==> src/rtl/u_rx.sv <==
// UART receiver: 2-flop synchronizer plus oversampled start/data/stop FSM.
// Frames are LSB first with one stop bit; good bytes pulse rx_done, bad stop bits pulse rx_frame_err.
module u_rx #(
  parameter int unsigned width        = 8,
  parameter int unsigned no_of_sample = 16
) (
  input  logic             clk,
  input  logic             rst_n,
  input  logic             rx_data_in,
  input  logic             baud_en_rx,
  output logic [width-1:0] rx_data_out,
  output logic             rx_done,
  output logic             rx_active,
  output logic             rx_frame_err
);

  localparam int unsigned CntW = $clog2(no_of_sample);
  localparam int unsigned BitW = $clog2(width);

  localparam logic [CntW-1:0] HalfM1  = CntW'(no_of_sample / 2 - 1);
  localparam logic [CntW-1:0] FullM1  = CntW'(no_of_sample - 1);
  localparam logic [BitW-1:0] LastBit = BitW'(width - 1);

  typedef enum logic [2:0] {StIdle, StStart, StData, StStop, StCleanup} state_e;

  state_e            state_q;
  logic              meta_q, rxs_q;
  logic [CntW-1:0]   cnt_q;
  logic [BitW-1:0]   bit_q;
  logic [width-1:0]  shift_q;
  logic [width-1:0]  data_q;
  logic              done_q, err_q, active_q;

  // Both flops reset high so a reset never looks like a start bit.
  always_ff @(posedge clk or negedge rst_n) begin
    if (!rst_n) begin
      meta_q <= 1'b1;
      rxs_q  <= 1'b1;
    end else begin
      meta_q <= rx_data_in;
      rxs_q  <= meta_q;
    end
  end

  always_ff @(posedge clk or negedge rst_n) begin
    if (!rst_n) begin
      state_q  <= StIdle;
      cnt_q    <= '0;
      bit_q    <= '0;
      shift_q  <= '0;
      data_q   <= '0;
      done_q   <= 1'b0;
      err_q    <= 1'b0;
      active_q <= 1'b0;
    end else begin
      done_q <= 1'b0;
      err_q  <= 1'b0;
      unique case (state_q)
        StIdle: begin
          cnt_q <= '0;
          bit_q <= '0;
          if (!rxs_q) begin
            state_q  <= StStart;
            active_q <= 1'b1;
          end
        end
        StStart: begin
          if (baud_en_rx) begin
            if (cnt_q == HalfM1) begin
              cnt_q <= '0;
              if (!rxs_q) begin
                state_q <= StData;
              end else begin
                // Line went back high before mid start bit: treat as noise.
                state_q  <= StIdle;
                active_q <= 1'b0;
              end
            end else begin
              cnt_q <= cnt_q + CntW'(1);
            end
          end
        end
        StData: begin
          if (baud_en_rx) begin
            if (cnt_q == FullM1) begin
              cnt_q   <= '0;
              shift_q <= {rxs_q, shift_q[width-1:1]};
              if (bit_q == LastBit) begin
                state_q <= StStop;
              end else begin
                bit_q <= bit_q + BitW'(1);
              end
            end else begin
              cnt_q <= cnt_q + CntW'(1);
            end
          end
        end
        StStop: begin
          if (baud_en_rx) begin
            if (cnt_q == FullM1) begin
              cnt_q <= '0;
              if (rxs_q) begin
                data_q <= shift_q;
                done_q <= 1'b1;
              end else begin
                err_q <= 1'b1;
              end
              state_q <= StCleanup;
            end else begin
              cnt_q <= cnt_q + CntW'(1);
            end
          end
        end
        StCleanup: begin
          // Wait out a held-low line (break) before re-arming start detection.
          if (rxs_q) begin
            state_q  <= StIdle;
            active_q <= 1'b0;
          end
        end
        default: begin
          state_q  <= StIdle;
          active_q <= 1'b0;
        end
      endcase
    end
  end

  assign rx_data_out  = data_q;
  assign rx_done      = done_q;
  assign rx_active    = active_q;
  assign rx_frame_err = err_q;

endmodule
==> config.mk <==
export PLATFORM = ihp-sg13g2
export DESIGN_NAME = u_rx
export DESIGN_NICKNAME = d
export VERILOG_FILES = /design/src/rtl/u_rx.sv
export SDC_FILE = /design/constraint.sdc
export NUM_CORES = 1
export LEC_CHECK = 0
export ABC_AREA = 1
export BUFFER_PORTS_ARGS = -buffer_cell sg13g2_buf_4
export CELL_PAD_IN_SITES_DETAIL_PLACEMENT = 2
export CELL_PAD_IN_SITES_GLOBAL_PLACEMENT = 2
export CORE_AREA = 20 20 88 124
export CTS_BUF_LIST = sg13g2_buf_8 sg13g2_buf_16
export DETAILED_ROUTE_END_ITERATION = 10
export DIE_AREA = 0 0 108 144
export GPL_TIMING_DRIVEN = 0
export PLACE_DENSITY_LB_ADDON = 0.1
export SYNTH_ARGS = -nofsm -noshare
export SYNTH_HDL_FRONTEND = slang
export SYNTH_SLANG_ARGS = --single-unit
==> constraint.sdc <==
create_clock -name clk -period 1.1 [get_ports clk]
set_input_delay 0.22 -clock clk [delete_from_list [all_inputs] [get_ports clk]]
set_output_delay 0.22 -clock clk [all_outputs]
set_load 0.05 [all_outputs]
### Yosys cells after proc, flatten, opt, wreduce, memory -nomap -nowiden

Cells that the tools add are included.

* register bits after elaboration: 31
* output and inout bits: 11
* word-level logic and storage cells: 74

* add/sub/neg operators: 2
* eq/ne operators: 18
* muxes and demuxes: 33
* bitwise gates (word level): 1
* reduce and logical (&&, ||, !) cells: 10

Operators with widths (count)
* 2-to-1 mux 3 bit: 12
* inequality test 2 bit (second input constant): 10
* 2-to-1 mux 4 bit: 4
* one-hot mux 3 bit (5 select lines): 1
* 2-to-1 mux 1 bit: 12
* one-hot mux 4 bit (3 select lines): 1
* AND reduction 4 bit: 3
* AND reduction 9 bit: 1
* equality test 3 x 2 -> 1 bit (second input constant): 2
* equality test 3 bit (second input constant): 2
* one-hot mux 3 bit (2 select lines): 1
* AND reduction 3 bit: 2
* adder 4 x 1 -> 4 bit (second input constant): 1
* equality test 4 x 3 -> 1 bit (second input constant): 1
* equality test 4 bit (second input constant): 1
* one-hot mux 1 bit (4 select lines): 1
* adder 3 x 1 -> 3 bit (second input constant): 1
* equality test 3 x 1 -> 1 bit (second input constant): 1
* logical NOT 3 bit: 1
* nonzero test 3 bit: 1
* 2-to-1 mux 2 bit: 1
* inequality test 2 x 1 -> 1 bit (second input constant): 1
* nonzero test 2 bit: 1
* OR reduction 2 bit: 1
* inverter 1 bit: 1

### Logic depth before layout (Yosys ltp)

Gate-level depths: netlist (run 1).

* word-level depth: 5
* mapped depth: 8

### Worst setup path after synthesis (run 1)

Ideal clock, no wire load.

* path kind: register -> register
* start point: register state_q[1]
* end point: register data_q[4], in the netlist rx_data_out[4]
* setup time: 0.122 ns
* arrival time: 0.746 ns
* required time: 0.978 ns
* setup slack: 0.232 ns
* cell stages (with the launch flop): 9
* clock period less this slack: 0.868 ns
* cells stage by stage: dfrbpq_1 > inv_4 > nor2_2 > nand2_1 > nor2_1 > nand2_2 > buf_8 > nand2_1 > o21ai_1

* word-level cells in the longest chain between the ends: 2

RTL lines
* from (decl): RTL line 26 `state_e state_q;`
* from (signal assigned): RTL line 47 `state_q <= StIdle;`
* from (signal assigned): RTL line 63 `state_q <= StStart;`
* from (signal assigned): RTL line 72 `state_q <= StData;`
* equality test 3 x 2 -> 1 bit: RTL line 58 `unique case (state_q)`
* AND reduction 4 bit (no line)
* to (signal assigned): RTL line 103 `data_q <= shift_q;`
* to (decl): RTL line 31 `logic [width-1:0] data_q;`

Every way passes these cells.
A chain may end at the register's enable or synchronous reset.

### Worst setup path in the final report (run 1)

* start point: register cnt_q[0]
* end point: register data_q[7], in the netlist rx_data_out[7]

* word-level cells in the longest chain between the ends: 2

RTL lines
* from (decl): RTL line 28 `logic [CntW-1:0] cnt_q;`
* from (signal assigned): RTL line 79 `cnt_q <= cnt_q + CntW'(1);`
* from (signal assigned): RTL line 94 `cnt_q <= cnt_q + CntW'(1);`
* from (signal assigned): RTL line 110 `cnt_q <= cnt_q + CntW'(1);`
* equality test 4 bit: RTL line 100 `if (cnt_q == FullM1) begin`
* AND reduction 4 bit (no line)

Every way passes these cells.

==> results of run 1 <==
-- routing by layer --
layer | global-route usage [%] | vias up | part of all wire, %
Metal2 | 14.29 | 529 | 65
Metal5 | 0 | - | 0
Metal1 | - | 595 | -
Metal4 | 0 | 0 | 0.079
Metal3 | 5.918 | 2 | 34
-- cell type report --
type                            count  area share [%]
Sequential cell                    31           49.53
Multi-Input combinational cell     98           27.83
Timing Repair Buffer               28           10.20
Clock buffer                        9           6.899
Inverter                           22           4.127
Buffer                              2           1.238
Clock inverter                      1          0.1769
-- worst max path at each step --
stage          startpoint             end  slack, ns  cells past startpoint
2_1_floorplan  state_q[1]  rx_data_out[4]       0.23                      8
6_report         cnt_q[0]  rx_data_out[7]       0.07                      6
3_3_place_gp     cnt_q[0]  rx_data_out[5]       0.02                      5
5_1_grt          cnt_q[0]        bit_q[2]       0.01                      7
3_5_place_dp     cnt_q[0]  rx_data_out[7]      -0.22                      6
4_1_cts        state_q[1]  rx_data_out[3]      0.007                      8
-- power groups by stage --
stage	registers (uW)	clock network, uW	logic (uW)
CTS	1910	943	457
detailed placement	1920	0	435
floorplan	1890	0	295
finish	1910	922	479
global route	1920	978	537
global placement	1900	0	399
-- sequential cells by signal (all words and copies together), names as in the netlist --
signal / cells
shift_q: 8
rx_done: 1
rxs_q: 1
rx_frame_err: 1
rx_data_out: 8
bit_q: 3
state_q: 3
cnt_q: 4
meta_q: 1
rx_active: 1
-- Yosys cell counts --
cell      number
nor2b_2        1
xor2_1         1
inv_4          1
a22oi_1        1
nand2_2        3
dfrbpq_1      31
o21ai_1       18
nor2_1        11
a21oi_1        7
nor3_1         3
nand2_1       38
nor2_2         3
mux2_2         1
buf_8          1
inv_1         21
buf_4          1
nand3_1       11
-- logic make-up after synthesis --
| kind of cell | share of synthesized area [%] |
|---|---|
| AO/OA/AOI/OAI | 9.450 |
| XOR/XNOR | 0.5772 |
| AND/OR/NAND/NOR | 22.29 |
| multiplexers | 0.7937 |
| flip-flops | 60.39 |
| buffers and inverters | 6.494 |
-- metrics by stage --
| step | utilization (%) | setup TNS, ns | setup WS (ns) | total power (uW) | hold slack (ns) |
|---|---|---|---|---|---|
| after floorplan | - | 0 | 0.2323 | 2188 | 0.1836 |
| after global placement | 40.86 | 0 | 0.02160 | 2302 | 0.1849 |
| after detailed placement | 41.52 | -2.098 | -0.2211 | 2352 | 0.1960 |
| after CTS | 45.42 | 0 | 0.006790 | 3308 | 0.1687 |
| after global routing | 46.26 | 0 | 0.01204 | 3439 | 0.1632 |
| final | 46.26 | 0 | 0.07395 | 3312 | 0.1729 |
-- repair_timing --
action                     in CTS  in global routing
hold buffers                    0                  0
hold endpoints to repair        0                  0
setup buffers                   4                  4
setup endpoints to repair      16                 19
pin swaps                       3                  2
gates resized for setup         5                  8
==> metrics.txt, run 1 <==
# TYPE chip_impl_metric gauge
chip_impl_metric{name="drv_cap",unit=""} 0
chip_impl_metric{name="via_count_of_the_first_global_routing_pass",unit=""} 1208
chip_impl_info{name="holdCritPathClass",value="input port to flop"} 1
chip_impl_metric{name="max_slew.worst_pin.slew",unit="ns"} 0.2399
chip_impl_metric{name="place.gp.congestion",unit=""} 0.4769
chip_impl_metric{name="hold_path_depth",unit=""} 2
chip_impl_metric{name="drt_iter0_drc",unit=""} 37
chip_impl_metric{name="finClkSkew",unit="ns"} 0.002184
chip_impl_info{name="worstHoldStart",value="rx_data_in"} 1
chip_impl_info{name="tritoncts",value="built"} 1
chip_impl_metric{name="power_density_normalized_to_cell_area",unit="nW/um^2"} 1076
chip_impl_metric{name="hold_viol_final",unit=""} 0
chip_impl_info{name="clockRootBuffer",value="buf_8"} 1
chip_impl_metric{name="post_synth_design_cell_area",unit="um^2"} 2515
chip_impl_metric{name="area_of_the_multi_input_gates",unit="um^2"} 856.4
chip_impl_metric{name="ir_drop",unit="mV"} 10.77
chip_impl_metric{name="placed_cells_incl_taps",unit=""} 173
chip_impl_metric{name="layout.nets",unit=""} 196
chip_impl_metric{name="insertion_delay_to_the_later_sink_of_the_worst_skew_pair",unit="ns"} 0.17
chip_impl_info{name="critical_path.endpoint_type",value="flop"} 1
chip_impl_metric{name="route.detailed.wl_per_inst",unit="um"} 26.65
chip_impl_metric{name="final_slew_violations",unit=""} 0
chip_impl_metric{name="critPathRequiredTime",unit="ns"} 1.13
chip_impl_metric{name="final-instance-count-excl-fill",unit=""} 191
chip_impl_info{name="worst-setup-path-type",value="flop to flop"} 1
chip_impl_metric{name="area_growth_syn_to_layout",unit="%"} 22.37
chip_impl_metric{name="metal4_length",unit="um"} 4
chip_impl_info{name="synth.top_cells.by_area",value="dfrbpq_1 60%, nand2_1 11%, o21ai_1 6.5%"} 1
chip_impl_info{name="worst_r2r_endpoint",value="rx_data_out[7]"} 1
chip_impl_metric{name="final_layout_size_suffix_gt1_share",unit="%"} 24.08
chip_impl_metric{name="timing.final.setup_violations",unit=""} 0
chip_impl_metric{name="fin_area",unit="um^2"} 3077
chip_impl_metric{name="num_antenna_cells",unit=""} 0
chip_impl_metric{name="post_drt_via_cell_ratio",unit=""} 5.895
chip_impl_metric{name="synth_cell_type_count",unit=""} 17
chip_impl_info{name="timing.critical_path.from_type",value="flop"} 1
chip_impl_metric{name="global_route_wire_length_before_repair",unit="um"} 7876
chip_impl_metric{name="synth_nets",unit=""} 157
chip_impl_metric{name="detailedRoute.firstPassIterationCount",unit=""} 4
chip_impl_metric{name="initial_core_util",unit="%"} 37.81
chip_impl_metric{name="tapCellCount",unit=""} 0
chip_impl_metric{name="synth_area_per_cell",unit="um^2"} 16.44
chip_impl_metric{name="power_switching",unit="uW"} 727.3
chip_impl_metric{name="yosys_register_bits",unit=""} 31
chip_impl_metric{name="share_seq_of_total_power",unit="%"} 57.7
chip_impl_metric{name="regArea",unit="um^2"} 1524
chip_impl_metric{name="netSwitchingFraction",unit="%"} 21.96
chip_impl_metric{name="cts_htree_levels",unit=""} 3
chip_impl_info{name="most-common-layout-cells",value="35 x nand2_1, 28 x dfrbpq_1, 21 x inv_1, 18 x o21ai_1, 16 x buf_4"} 1
chip_impl_metric{name="routed_wirelength",unit="um"} 5091
chip_impl_metric{name="wl_metal3",unit="um"} 1753
chip_impl_metric{name="metal2_length",unit="um"} 3333
chip_impl_metric{name="slowest_delay",unit="ns"} 0.21
chip_impl_metric{name="finalCritPeriodShare",unit="%"} 93.28
chip_impl_metric{name="r2r_slack",unit="ns"} 0.07
chip_impl_info{name="critical-path-slowest-cell",value="dfrbpq_1"} 1
chip_impl_info{name="cp_top_family",value="simple AND/OR/NAND/NOR gates"} 1
chip_impl_metric{name="grt_start_max_net_pins",unit=""} 9
chip_impl_metric{name="synth_sequential_area_ratio",unit="%"} 60.39
chip_impl_metric{name="core",unit="um^2"} 6652
chip_impl_metric{name="synthesis.yosys.warnings",unit=""} 1
chip_impl_metric{name="ant_nets",unit=""} 0
chip_impl_metric{name="place.port_buffers",unit=""} 14
chip_impl_metric{name="max-clock-path-buffers",unit=""} 2
chip_impl_metric{name="die_area",unit="um^2"} 15550
chip_impl_metric{name="tritoncts_num_sinks",unit=""} 31
chip_impl_metric{name="cell_row_count",unit=""} 26
chip_impl_metric{name="dp.final_hpwl",unit="um"} 3896
chip_impl_metric{name="floorplan.die.height",unit="um"} 144
chip_impl_info{name="layout_commonest_cell",value="nand2_1"} 1
chip_impl_info{name="most_area_hungry_cell_type_in_the_yosys_netlist",value="dfrbpq_1"} 1
chip_impl_metric{name="num_vias",unit=""} 1126
chip_impl_metric{name="crit_fanout",unit=""} 8
chip_impl_info{name="hold_critical_path_endpoint",value="meta_q"} 1
chip_impl_metric{name="global_route.usage.total",unit="%"} 4.762
chip_impl_metric{name="power.share.combinational",unit="%"} 14.5
chip_impl_metric{name="crit_buf_inv",unit=""} 2
chip_impl_metric{name="power.share.clock",unit="%"} 27.8
chip_impl_metric{name="netlist.area_leader.share",unit="%"} 60.39
chip_impl_metric{name="internal_power",unit="uW"} 2585
chip_impl_metric{name="grt.overflow.total",unit=""} 0
chip_impl_metric{name="grt_antenna_before_repair",unit=""} 0
chip_impl_metric{name="worst_r2r_path_depth",unit=""} 6
chip_impl_metric{name="arrival",unit="ns"} 1.06
chip_impl_metric{name="pins_over_their_fanout_limit",unit=""} 0
chip_impl_metric{name="fmax",unit="MHz"} 974.6
chip_impl_metric{name="total_leakage_power",unit="uW"} 0.2332
chip_impl_metric{name="placed_area",unit="um^2"} 2762
chip_impl_metric{name="die_width",unit="um"} 108
chip_impl_info{name="regToRegStartpoint",value="cnt_q[0]"} 1
chip_impl_metric{name="min_period",unit="ns"} 1.026
chip_impl_metric{name="ios",unit=""} 15
chip_impl_info{name="run_status",value="finished, final reports clean"} 1
chip_impl_metric{name="n_fill_cell",unit=""} 447
chip_impl_metric{name="max_slew_margin",unit="%"} 90.43
chip_impl_metric{name="syn_inst",unit=""} 153
chip_impl_metric{name="post-route-drc-count",unit=""} 0
chip_impl_info{name="rsz0062_at_grt",value="false"} 1
chip_impl_metric{name="clk_pin_slew_worst_paths",unit="ns"} 0.03
chip_impl_metric{name="tritoncts.num_buffers",unit=""} 9
chip_impl_info{name="crit_chain",value="nand3_1, nor2_2, nand2_2, buf_8, buf_4, o21ai_1"} 1
No activity file was read; power rests on OpenSTA's default activity.
==> run 2: changes to the inputs <==
- CELL_PAD_IN_SITES_DETAIL_PLACEMENT: 2 -> 0
- CORE_AREA: 20 20 88 124 -> 20 20 91 128
- DIE_AREA: 0 0 108 144 -> 0 0 111 148
- RECOVER_POWER: not set -> 50
==> metrics.txt, run 2 (synthesis results as in run 1) <==
# TYPE chip_impl_metric gauge
chip_impl_metric{name="grt_start_max_net_pins",unit=""} 9
chip_impl_metric{name="routed_wirelength",unit="um"} 4312
chip_impl_metric{name="grt.metal2_usage",unit="%"} 11.06
chip_impl_metric{name="final_slew_violations",unit=""} 0
chip_impl_metric{name="power_density_normalized_to_cell_area",unit="nW/um^2"} 1081
chip_impl_info{name="worst-setup-path-type",value="flop to flop"} 1
chip_impl_info{name="hold_critical_path_endpoint",value="rxs_q"} 1
chip_impl_metric{name="metal4_length",unit="um"} 39
chip_impl_metric{name="power_switching",unit="uW"} 673.7
chip_impl_metric{name="layout.nets",unit=""} 200
chip_impl_metric{name="cell_row_count",unit=""} 27
chip_impl_metric{name="drt_iter0_drc",unit=""} 47
chip_impl_info{name="tritoncts",value="built"} 1
chip_impl_metric{name="insertion_delay_to_the_later_sink_of_the_worst_skew_pair",unit="ns"} 0.17
chip_impl_metric{name="tapCellCount",unit=""} 0
chip_impl_metric{name="groute.layer.metal3.usage",unit="%"} 6.288
chip_impl_metric{name="max-clock-path-buffers",unit=""} 2
chip_impl_metric{name="timing.final.setup_violations",unit=""} 0
chip_impl_info{name="run_status",value="finished, final reports clean"} 1
chip_impl_info{name="critical_path.endpoint_type",value="flop"} 1
chip_impl_info{name="regToRegStartpoint",value="state_q[1]"} 1
chip_impl_metric{name="post-route-drc-count",unit=""} 0
chip_impl_metric{name="hold_viol_final",unit=""} 0
chip_impl_metric{name="utilization",unit="%"} 41.82
chip_impl_metric{name="metal4_usage",unit="%"} 0
chip_impl_metric{name="metal2_length",unit="um"} 2536
chip_impl_metric{name="area_growth_syn_to_layout",unit="%"} 19.77
chip_impl_metric{name="die_area",unit="um^2"} 16430
chip_impl_metric{name="die_width",unit="um"} 111
chip_impl_metric{name="ios",unit=""} 15
chip_impl_metric{name="crit_fanout",unit=""} 8
chip_impl_metric{name="drv_cap",unit=""} 0
chip_impl_metric{name="max_slew_margin",unit="%"} 88.99
chip_impl_info{name="top_usage_layer",value="Metal2"} 1
chip_impl_metric{name="global_route_wire_length_before_repair",unit="um"} 7149
chip_impl_metric{name="total_leakage_power",unit="uW"} 0.2702
chip_impl_metric{name="finalCritPeriodShare",unit="%"} 92.70
chip_impl_metric{name="power.share.combinational",unit="%"} 13.7
chip_impl_metric{name="post_drt_via_cell_ratio",unit=""} 5.538
chip_impl_metric{name="route.detailed.wl_per_inst",unit="um"} 22.11
chip_impl_metric{name="fin_ws",unit="ns"} 0.08026
chip_impl_metric{name="r2r_slack",unit="ns"} 0.08
chip_impl_metric{name="tritoncts_num_sinks",unit=""} 31
chip_impl_metric{name="dp.final_hpwl",unit="um"} 3234
chip_impl_metric{name="detailedRoute.firstPassIterationCount",unit=""} 4
chip_impl_metric{name="grt_antenna_before_repair",unit=""} 0
chip_impl_metric{name="n_fill_cell",unit=""} 477
chip_impl_metric{name="placed_cells_incl_taps",unit=""} 174
chip_impl_metric{name="place.gp.congestion",unit=""} 0.4731
chip_impl_metric{name="max_slew.worst_pin.slew",unit="ns"} 0.2760
chip_impl_metric{name="final_layout_size_suffix_gt1_share",unit="%"} 16.41
chip_impl_metric{name="share_seq_of_total_power",unit="%"} 58.4
chip_impl_info{name="rsz0062_at_grt",value="false"} 1
chip_impl_metric{name="worst_r2r_path_depth",unit=""} 8
chip_impl_metric{name="fin_total_pwr",unit="uW"} 3255
chip_impl_metric{name="tritoncts.num_buffers",unit=""} 9
chip_impl_info{name="worst_r2r_endpoint",value="rx_data_out[6]"} 1
chip_impl_metric{name="internal_power",unit="uW"} 2581
chip_impl_metric{name="global_route.usage.total",unit="%"} 4.182
chip_impl_metric{name="power.share.clock",unit="%"} 27.9
chip_impl_metric{name="detailedPlace.worstSlack",unit="ns"} -0.1411
chip_impl_metric{name="cts_htree_levels",unit=""} 3
chip_impl_metric{name="core",unit="um^2"} 7201
chip_impl_info{name="clockRootBuffer",value="buf_8"} 1
chip_impl_metric{name="place.port_buffers",unit=""} 14
chip_impl_metric{name="ir_drop",unit="mV"} 3.820
chip_impl_metric{name="num_vias",unit=""} 1080
chip_impl_metric{name="wl_metal3",unit="um"} 1737
chip_impl_info{name="layout_commonest_cell",value="nand2_1"} 1
chip_impl_metric{name="netSwitchingFraction",unit="%"} 20.70
chip_impl_info{name="timing.critical_path.from_type",value="flop"} 1
chip_impl_metric{name="ant_nets",unit=""} 0
chip_impl_metric{name="critPathRequiredTime",unit="ns"} 1.14
chip_impl_metric{name="finClkSkew",unit="ns"} 0.001885
chip_impl_metric{name="final-instance-count-excl-fill",unit=""} 195
chip_impl_metric{name="grt.overflow.total",unit=""} 0
chip_impl_info{name="worstHoldStart",value="meta_q"} 1
chip_impl_metric{name="pins_over_their_fanout_limit",unit=""} 0
chip_impl_metric{name="hold_path_depth",unit=""} 0
chip_impl_metric{name="clk_pin_slew_worst_paths",unit="ns"} 0.02
chip_impl_metric{name="floorplan.die.height",unit="um"} 148
chip_impl_info{name="holdCritPathClass",value="flop to flop"} 1
chip_impl_info{name="most-common-layout-cells",value="37 x nand2_1, 29 x dfrbpq_1, 25 x buf_1, 21 x inv_1, 18 x o21ai_1"} 1
chip_impl_metric{name="fmax",unit="MHz"} 980.6
chip_impl_metric{name="num_antenna_cells",unit=""} 0
chip_impl_metric{name="initial_core_util",unit="%"} 34.92
chip_impl_metric{name="min_period",unit="ns"} 1.020
chip_impl_metric{name="via_count_of_the_first_global_routing_pass",unit=""} 1164
chip_impl_metric{name="arrival",unit="ns"} 1.06
## run 2: routing by layer
metal	vias up	part of all wire [%]
Metal2	472	59
Metal4	0	0.90
Metal3	9	40
Metal5	-	0
Metal1	599	-
## run 2: layout make-up
cell class,instances,area [um^2],share of cell area (%)
Clock inverter,1,5.443,0.1807
Sequential cell,31,1522,50.54
Timing Repair Buffer,32,261.3,8.675
Clock buffer,9,212.3,7.048
Inverter,22,127.0,4.217
Buffer,2,38.10,1.265
Multi-Input combinational cell,98,845.5,28.07
## run 2: through the flow
step | hold slack (ns) | cell area [um^2] | setup TNS, ns
final | 0.1922 | 3012 | 0
after CTS | 0.1609 | 3043 | 0
after global placement | 0.1844 | 2718 | 0
after global routing | 0.1983 | 3012 | 0
after detailed placement | 0.1842 | 2769 | -1.956
after floorplan | 0.1836 | 2515 | 0
## run 2: worst max path at each step
stage                    start             end  slack (ns)  depth (start not counted)
global placement      cnt_q[0]  rx_data_out[1]       0.003                          5
detailed placement    cnt_q[0]  rx_data_out[6]       -0.14                          6
CTS                 state_q[1]  rx_data_out[0]        0.02                          7
finish              state_q[1]  rx_data_out[6]        0.08                          8
global route        state_q[1]  rx_data_out[4]       0.004                          8
floorplan           state_q[1]  rx_data_out[4]        0.23                          8
## run 2: repair_timing
| action | in CTS | in global routing |
|---|---|---|
| resized for setup | 2 | 7 |
| setup buffers | 7 | 4 |
| pin swaps | 3 | 4 |
| setup endpoints to repair | 12 | 19 |
| hold buffers | 0 | 0 |
## run 2: worst max-delay path, cell delays in order (launching register included)
cell and delay, ns:
dfrbpq_1 0.22, inv_4 0.05, nor2_2 0.07, nand2_2 0.08, nor2_1 0.08, nand2_2 0.09
buf_8 0.10, buf_2 0.11, o21ai_1 0.09
## run 2: power groups by stage
stage | Sequential, uW | Combinational, uW | Clock, uW
2_1_floorplan | 1890 | 295 | 0
3_3_place_gp | 1900 | 396 | 0
3_5_place_dp | 1910 | 410 | 0
4_1_cts | 1900 | 431 | 937
5_1_grt | 1920 | 504 | 985
6_report | 1900 | 446 | 908
==> run 3: changes to the inputs <==
- ABC_AREA: 1 -> not set
- CORE_AREA: 20 20 91 128 -> 20 20 90 127
- DIE_AREA: 0 0 111 148 -> 0 0 110 147
==> metrics.txt, run 3 <==
# TYPE chip_impl_metric gauge
chip_impl_info{name="ys_dominant_reg_cell",value="dfrbpq_1"} 1
chip_impl_metric{name="max_slew.worst_pin.slew",unit="ns"} 0.2221
chip_impl_metric{name="yosys_register_bits",unit=""} 31
chip_impl_metric{name="post_synth_mux_area_share",unit="%"} 11.75
chip_impl_metric{name="total_leakage_power",unit="uW"} 0.2764
chip_impl_info{name="main_combinational_cell_family_by_area_after_synthesis",value="simple AND/OR/NAND/NOR gates"} 1
chip_impl_info{name="critical-path-slowest-cell",value="and4_2"} 1
chip_impl_metric{name="post_drt_via_cell_ratio",unit=""} 6.314
chip_impl_info{name="timing.critical_path.from_type",value="flop"} 1
chip_impl_metric{name="place.gp.congestion",unit=""} 0.4710
chip_impl_metric{name="drv_cap",unit=""} 0
chip_impl_metric{name="min_period",unit="ns"} 1.035
chip_impl_metric{name="final_slew_violations",unit=""} 0
chip_impl_metric{name="wl_metal3",unit="um"} 1698
chip_impl_metric{name="syn_inst",unit=""} 118
chip_impl_info{name="critical_path.endpoint_type",value="flop"} 1
chip_impl_metric{name="hold_viol_final",unit=""} 0
chip_impl_info{name="clockRootBuffer",value="buf_8"} 1
chip_impl_metric{name="finClkSkew",unit="ns"} 0.002993
chip_impl_metric{name="via_count_of_the_first_global_routing_pass",unit=""} 1040
chip_impl_metric{name="slowest_delay",unit="ns"} 0.21
chip_impl_metric{name="pins_over_their_fanout_limit",unit=""} 0
chip_impl_metric{name="synthXorXnorAreaFrac",unit="%"} 0.5874
chip_impl_metric{name="n_fill_cell",unit=""} 439
chip_impl_metric{name="netlist.area_leader.share",unit="%"} 61.46
chip_impl_metric{name="totalNegativeSetupSlack",unit="ns"} 0
chip_impl_metric{name="max-clock-path-buffers",unit=""} 2
chip_impl_metric{name="floorplan.die.height",unit="um"} 147
chip_impl_metric{name="post-route-drc-count",unit=""} 0
chip_impl_metric{name="finalCritPeriodShare",unit="%"} 94.09
chip_impl_metric{name="die_area",unit="um^2"} 16170
chip_impl_info{name="synth_top_cells_by_count",value="31 x dfrbpq_1, 16 x mux2_1, 10 x nor2_1"} 1
chip_impl_info{name="layout_commonest_cell",value="dfrbpq_1"} 1
chip_impl_metric{name="detailedRoute.firstPassIterationCount",unit=""} 4
chip_impl_metric{name="timing.final.setup_violations",unit=""} 0
chip_impl_metric{name="dp.final_hpwl",unit="um"} 3011
chip_impl_metric{name="synth_cell_type_count",unit=""} 23
chip_impl_metric{name="grt.overflow.total",unit=""} 0
chip_impl_metric{name="ios",unit=""} 15
chip_impl_metric{name="insertion_delay_to_the_later_sink_of_the_worst_skew_pair",unit="ns"} 0.17
chip_impl_metric{name="synth_sequential_area_ratio",unit="%"} 61.46
chip_impl_metric{name="drt_iter0_drc",unit=""} 32
chip_impl_metric{name="routed_wirelength",unit="um"} 4106
chip_impl_metric{name="die_width",unit="um"} 110
chip_impl_metric{name="tritoncts_num_sinks",unit=""} 31
chip_impl_metric{name="grt_start_max_net_pins",unit=""} 9
chip_impl_metric{name="core",unit="um^2"} 7103
chip_impl_info{name="most_area_hungry_cell_type_in_the_yosys_netlist",value="dfrbpq_1"} 1
chip_impl_metric{name="fmax",unit="MHz"} 966.2
chip_impl_metric{name="num_antenna_cells",unit=""} 0
chip_impl_info{name="most-common-layout-cells",value="27 x dfrbpq_1, 21 x buf_1, 16 x mux2_1, 10 x buf_8, 9 x nor2_1"} 1
chip_impl_metric{name="synth_nets",unit=""} 122
chip_impl_metric{name="synth_area_per_cell",unit="um^2"} 20.94
chip_impl_metric{name="num_vias",unit=""} 966
chip_impl_metric{name="final_layout_size_suffix_gt1_share",unit="%"} 16.99
chip_impl_metric{name="clk_pin_slew_worst_paths",unit="ns"} 0.03
chip_impl_metric{name="postCtsHoldBufs",unit=""} 0
chip_impl_metric{name="post_synth_design_cell_area",unit="um^2"} 2471
chip_impl_metric{name="fin_area",unit="um^2"} 2925
chip_impl_metric{name="area_growth_syn_to_layout",unit="%"} 18.36
chip_impl_info{name="run_status",value="finished, final reports clean"} 1
chip_impl_metric{name="cell_row_count",unit=""} 27
chip_impl_metric{name="ir_drop",unit="mV"} 10.29
chip_impl_metric{name="whs",unit="ns"} 0.1934
chip_impl_info{name="tritoncts",value="built"} 1
chip_impl_metric{name="synth_simple_gate_area_share",unit="%"} 13.29
chip_impl_metric{name="arrival",unit="ns"} 1.08
chip_impl_metric{name="metal2_length",unit="um"} 2386
chip_impl_info{name="synth.top_cells.by_area",value="dfrbpq_1 61%, mux2_1 12%, nor2_1 2.9%"} 1
chip_impl_info{name="crit_chain",value="and4_2, nand4_1, buf_2, buf_2, mux2_1"} 1
chip_impl_metric{name="global_route.usage.total",unit="%"} 3.913
chip_impl_metric{name="max_slew_margin",unit="%"} 91.14
chip_impl_info{name="synth_most_common_cell",value="dfrbpq_1"} 1
chip_impl_metric{name="placed_area",unit="um^2"} 2732
chip_impl_metric{name="synthesis.yosys.warnings",unit=""} 1
chip_impl_metric{name="metal4_length",unit="um"} 21
chip_impl_metric{name="crit_fanout",unit=""} 8
chip_impl_metric{name="critPathRequiredTime",unit="ns"} 1.15
chip_impl_info{name="cp_common_cell",value="buf_2"} 1
chip_impl_metric{name="grt_antenna_before_repair",unit=""} 0
chip_impl_metric{name="synth-compound-area-share",unit="%"} 9.175
chip_impl_metric{name="route.detailed.wl_per_inst",unit="um"} 26.84
chip_impl_metric{name="place.port_buffers",unit=""} 14
chip_impl_metric{name="layout.nets",unit=""} 158
chip_impl_metric{name="tritoncts.num_buffers",unit=""} 9
chip_impl_info{name="worst-setup-path-type",value="flop to flop"} 1
chip_impl_metric{name="cts_htree_levels",unit=""} 3
chip_impl_metric{name="power_density_normalized_to_cell_area",unit="nW/um^2"} 1045
chip_impl_info{name="holdCritPathClass",value="flop to flop"} 1
chip_impl_metric{name="tapCellCount",unit=""} 0
chip_impl_metric{name="global_route_wire_length_before_repair",unit="um"} 6652
chip_impl_metric{name="initial_core_util",unit="%"} 34.79
chip_impl_metric{name="ant_nets",unit=""} 0
-- run 3: cell types whose count changed after synthesis, moves of 5 or more --
cell / delta
nand3_1: -6
a21o_1: +5
mux2_1: +16
inv_1: -14
o21ai_1: -10
nand2_1: -32
-- run 3: report_power, final --
| group | switching (uW) | internal [uW] |
|---|---|---|
| Sequential | 105 | 1690 |
| Combinational | 194 | 149 |
| Clock | 316 | 601 |
| Total | 615 | 2440 |
-- run 3: cells by family (layout without fill, tap and decap cells) --
kind of cell              Yosys count  in the layout
AOI/OAI and AO/OA                  22             22
buffers and inverters              12             47
muxes                              16             16
xor gates and xnor gates            1              1
DFF                                31             31
and+or+nand+nor                    36             36
-- run 3: per-stage QoR --
stage | worst slack, ns | utilization (%) | instances | total power (uW)
after floorplan | 0.03269 | - | 118 | 2003
after global placement | -0.1991 | 37.65 | 132 | 2103
after detailed placement | -0.2241 | 38.47 | 140 | 2125
after CTS | 0.01044 | 41.86 | 152 | 3065
after global routing | -0.003370 | 41.18 | 153 | 3168
final | 0.06497 | 41.18 | 153 | 3055
-- run 3: timing repair --
action / 4_1_cts / 5_1_grt
setup buffers: 3 / 1
cloned: 0 / 0
gates resized for setup: 3 / 7
pin swaps: 2 / 1
setup endpoints to repair: 16 / 19
-- run 3: cell type report --
type | count | area, um^2 | share of cell area (%)
Buffer | 4 | 47.17 | 1.613
Clock buffer | 9 | 212.3 | 7.258
Clock inverter | 1 | 5.443 | 0.1861
Inverter | 7 | 39.92 | 1.365
Multi-Input combinational cell | 75 | 876.4 | 29.96
Sequential cell | 31 | 1526 | 52.17
Timing Repair Buffer | 26 | 217.7 | 7.444
-- run 3: worst paths after layout --
kind / depth (start not counted) / start / to / slack (ns)
worst min register to register: 0 / meta_q / rxs_q / 0.19
worst min-delay path: 0 / meta_q / rxs_q / 0.19
max in group asynchronous: 4 / rst_n / rx_data_out[5] / 0.15
worst max-delay path: 5 / cnt_q[2] / shift_q[3] / 0.06
min in group asynchronous: 2 / rst_n / state_q[1] / 0.40
worst max register to register: 5 / cnt_q[2] / shift_q[3] / 0.06
-- run 3: metal layers --
metal   vias up  share of wire [%]  global-route usage (%)
Metal1      515                  -                       -
Metal2      441                 58                   10.76
Metal3       10                 41                   5.595
Metal4        0               0.51                       0
Metal5        -                  0                       0
-- run 3: critical path: cells and delay by family (launching register included) --
family	cells	cell delay, ns
mux	1	0.15
simple gates	2	0.32
buf+inv	2	0.24
flops	1	0.20
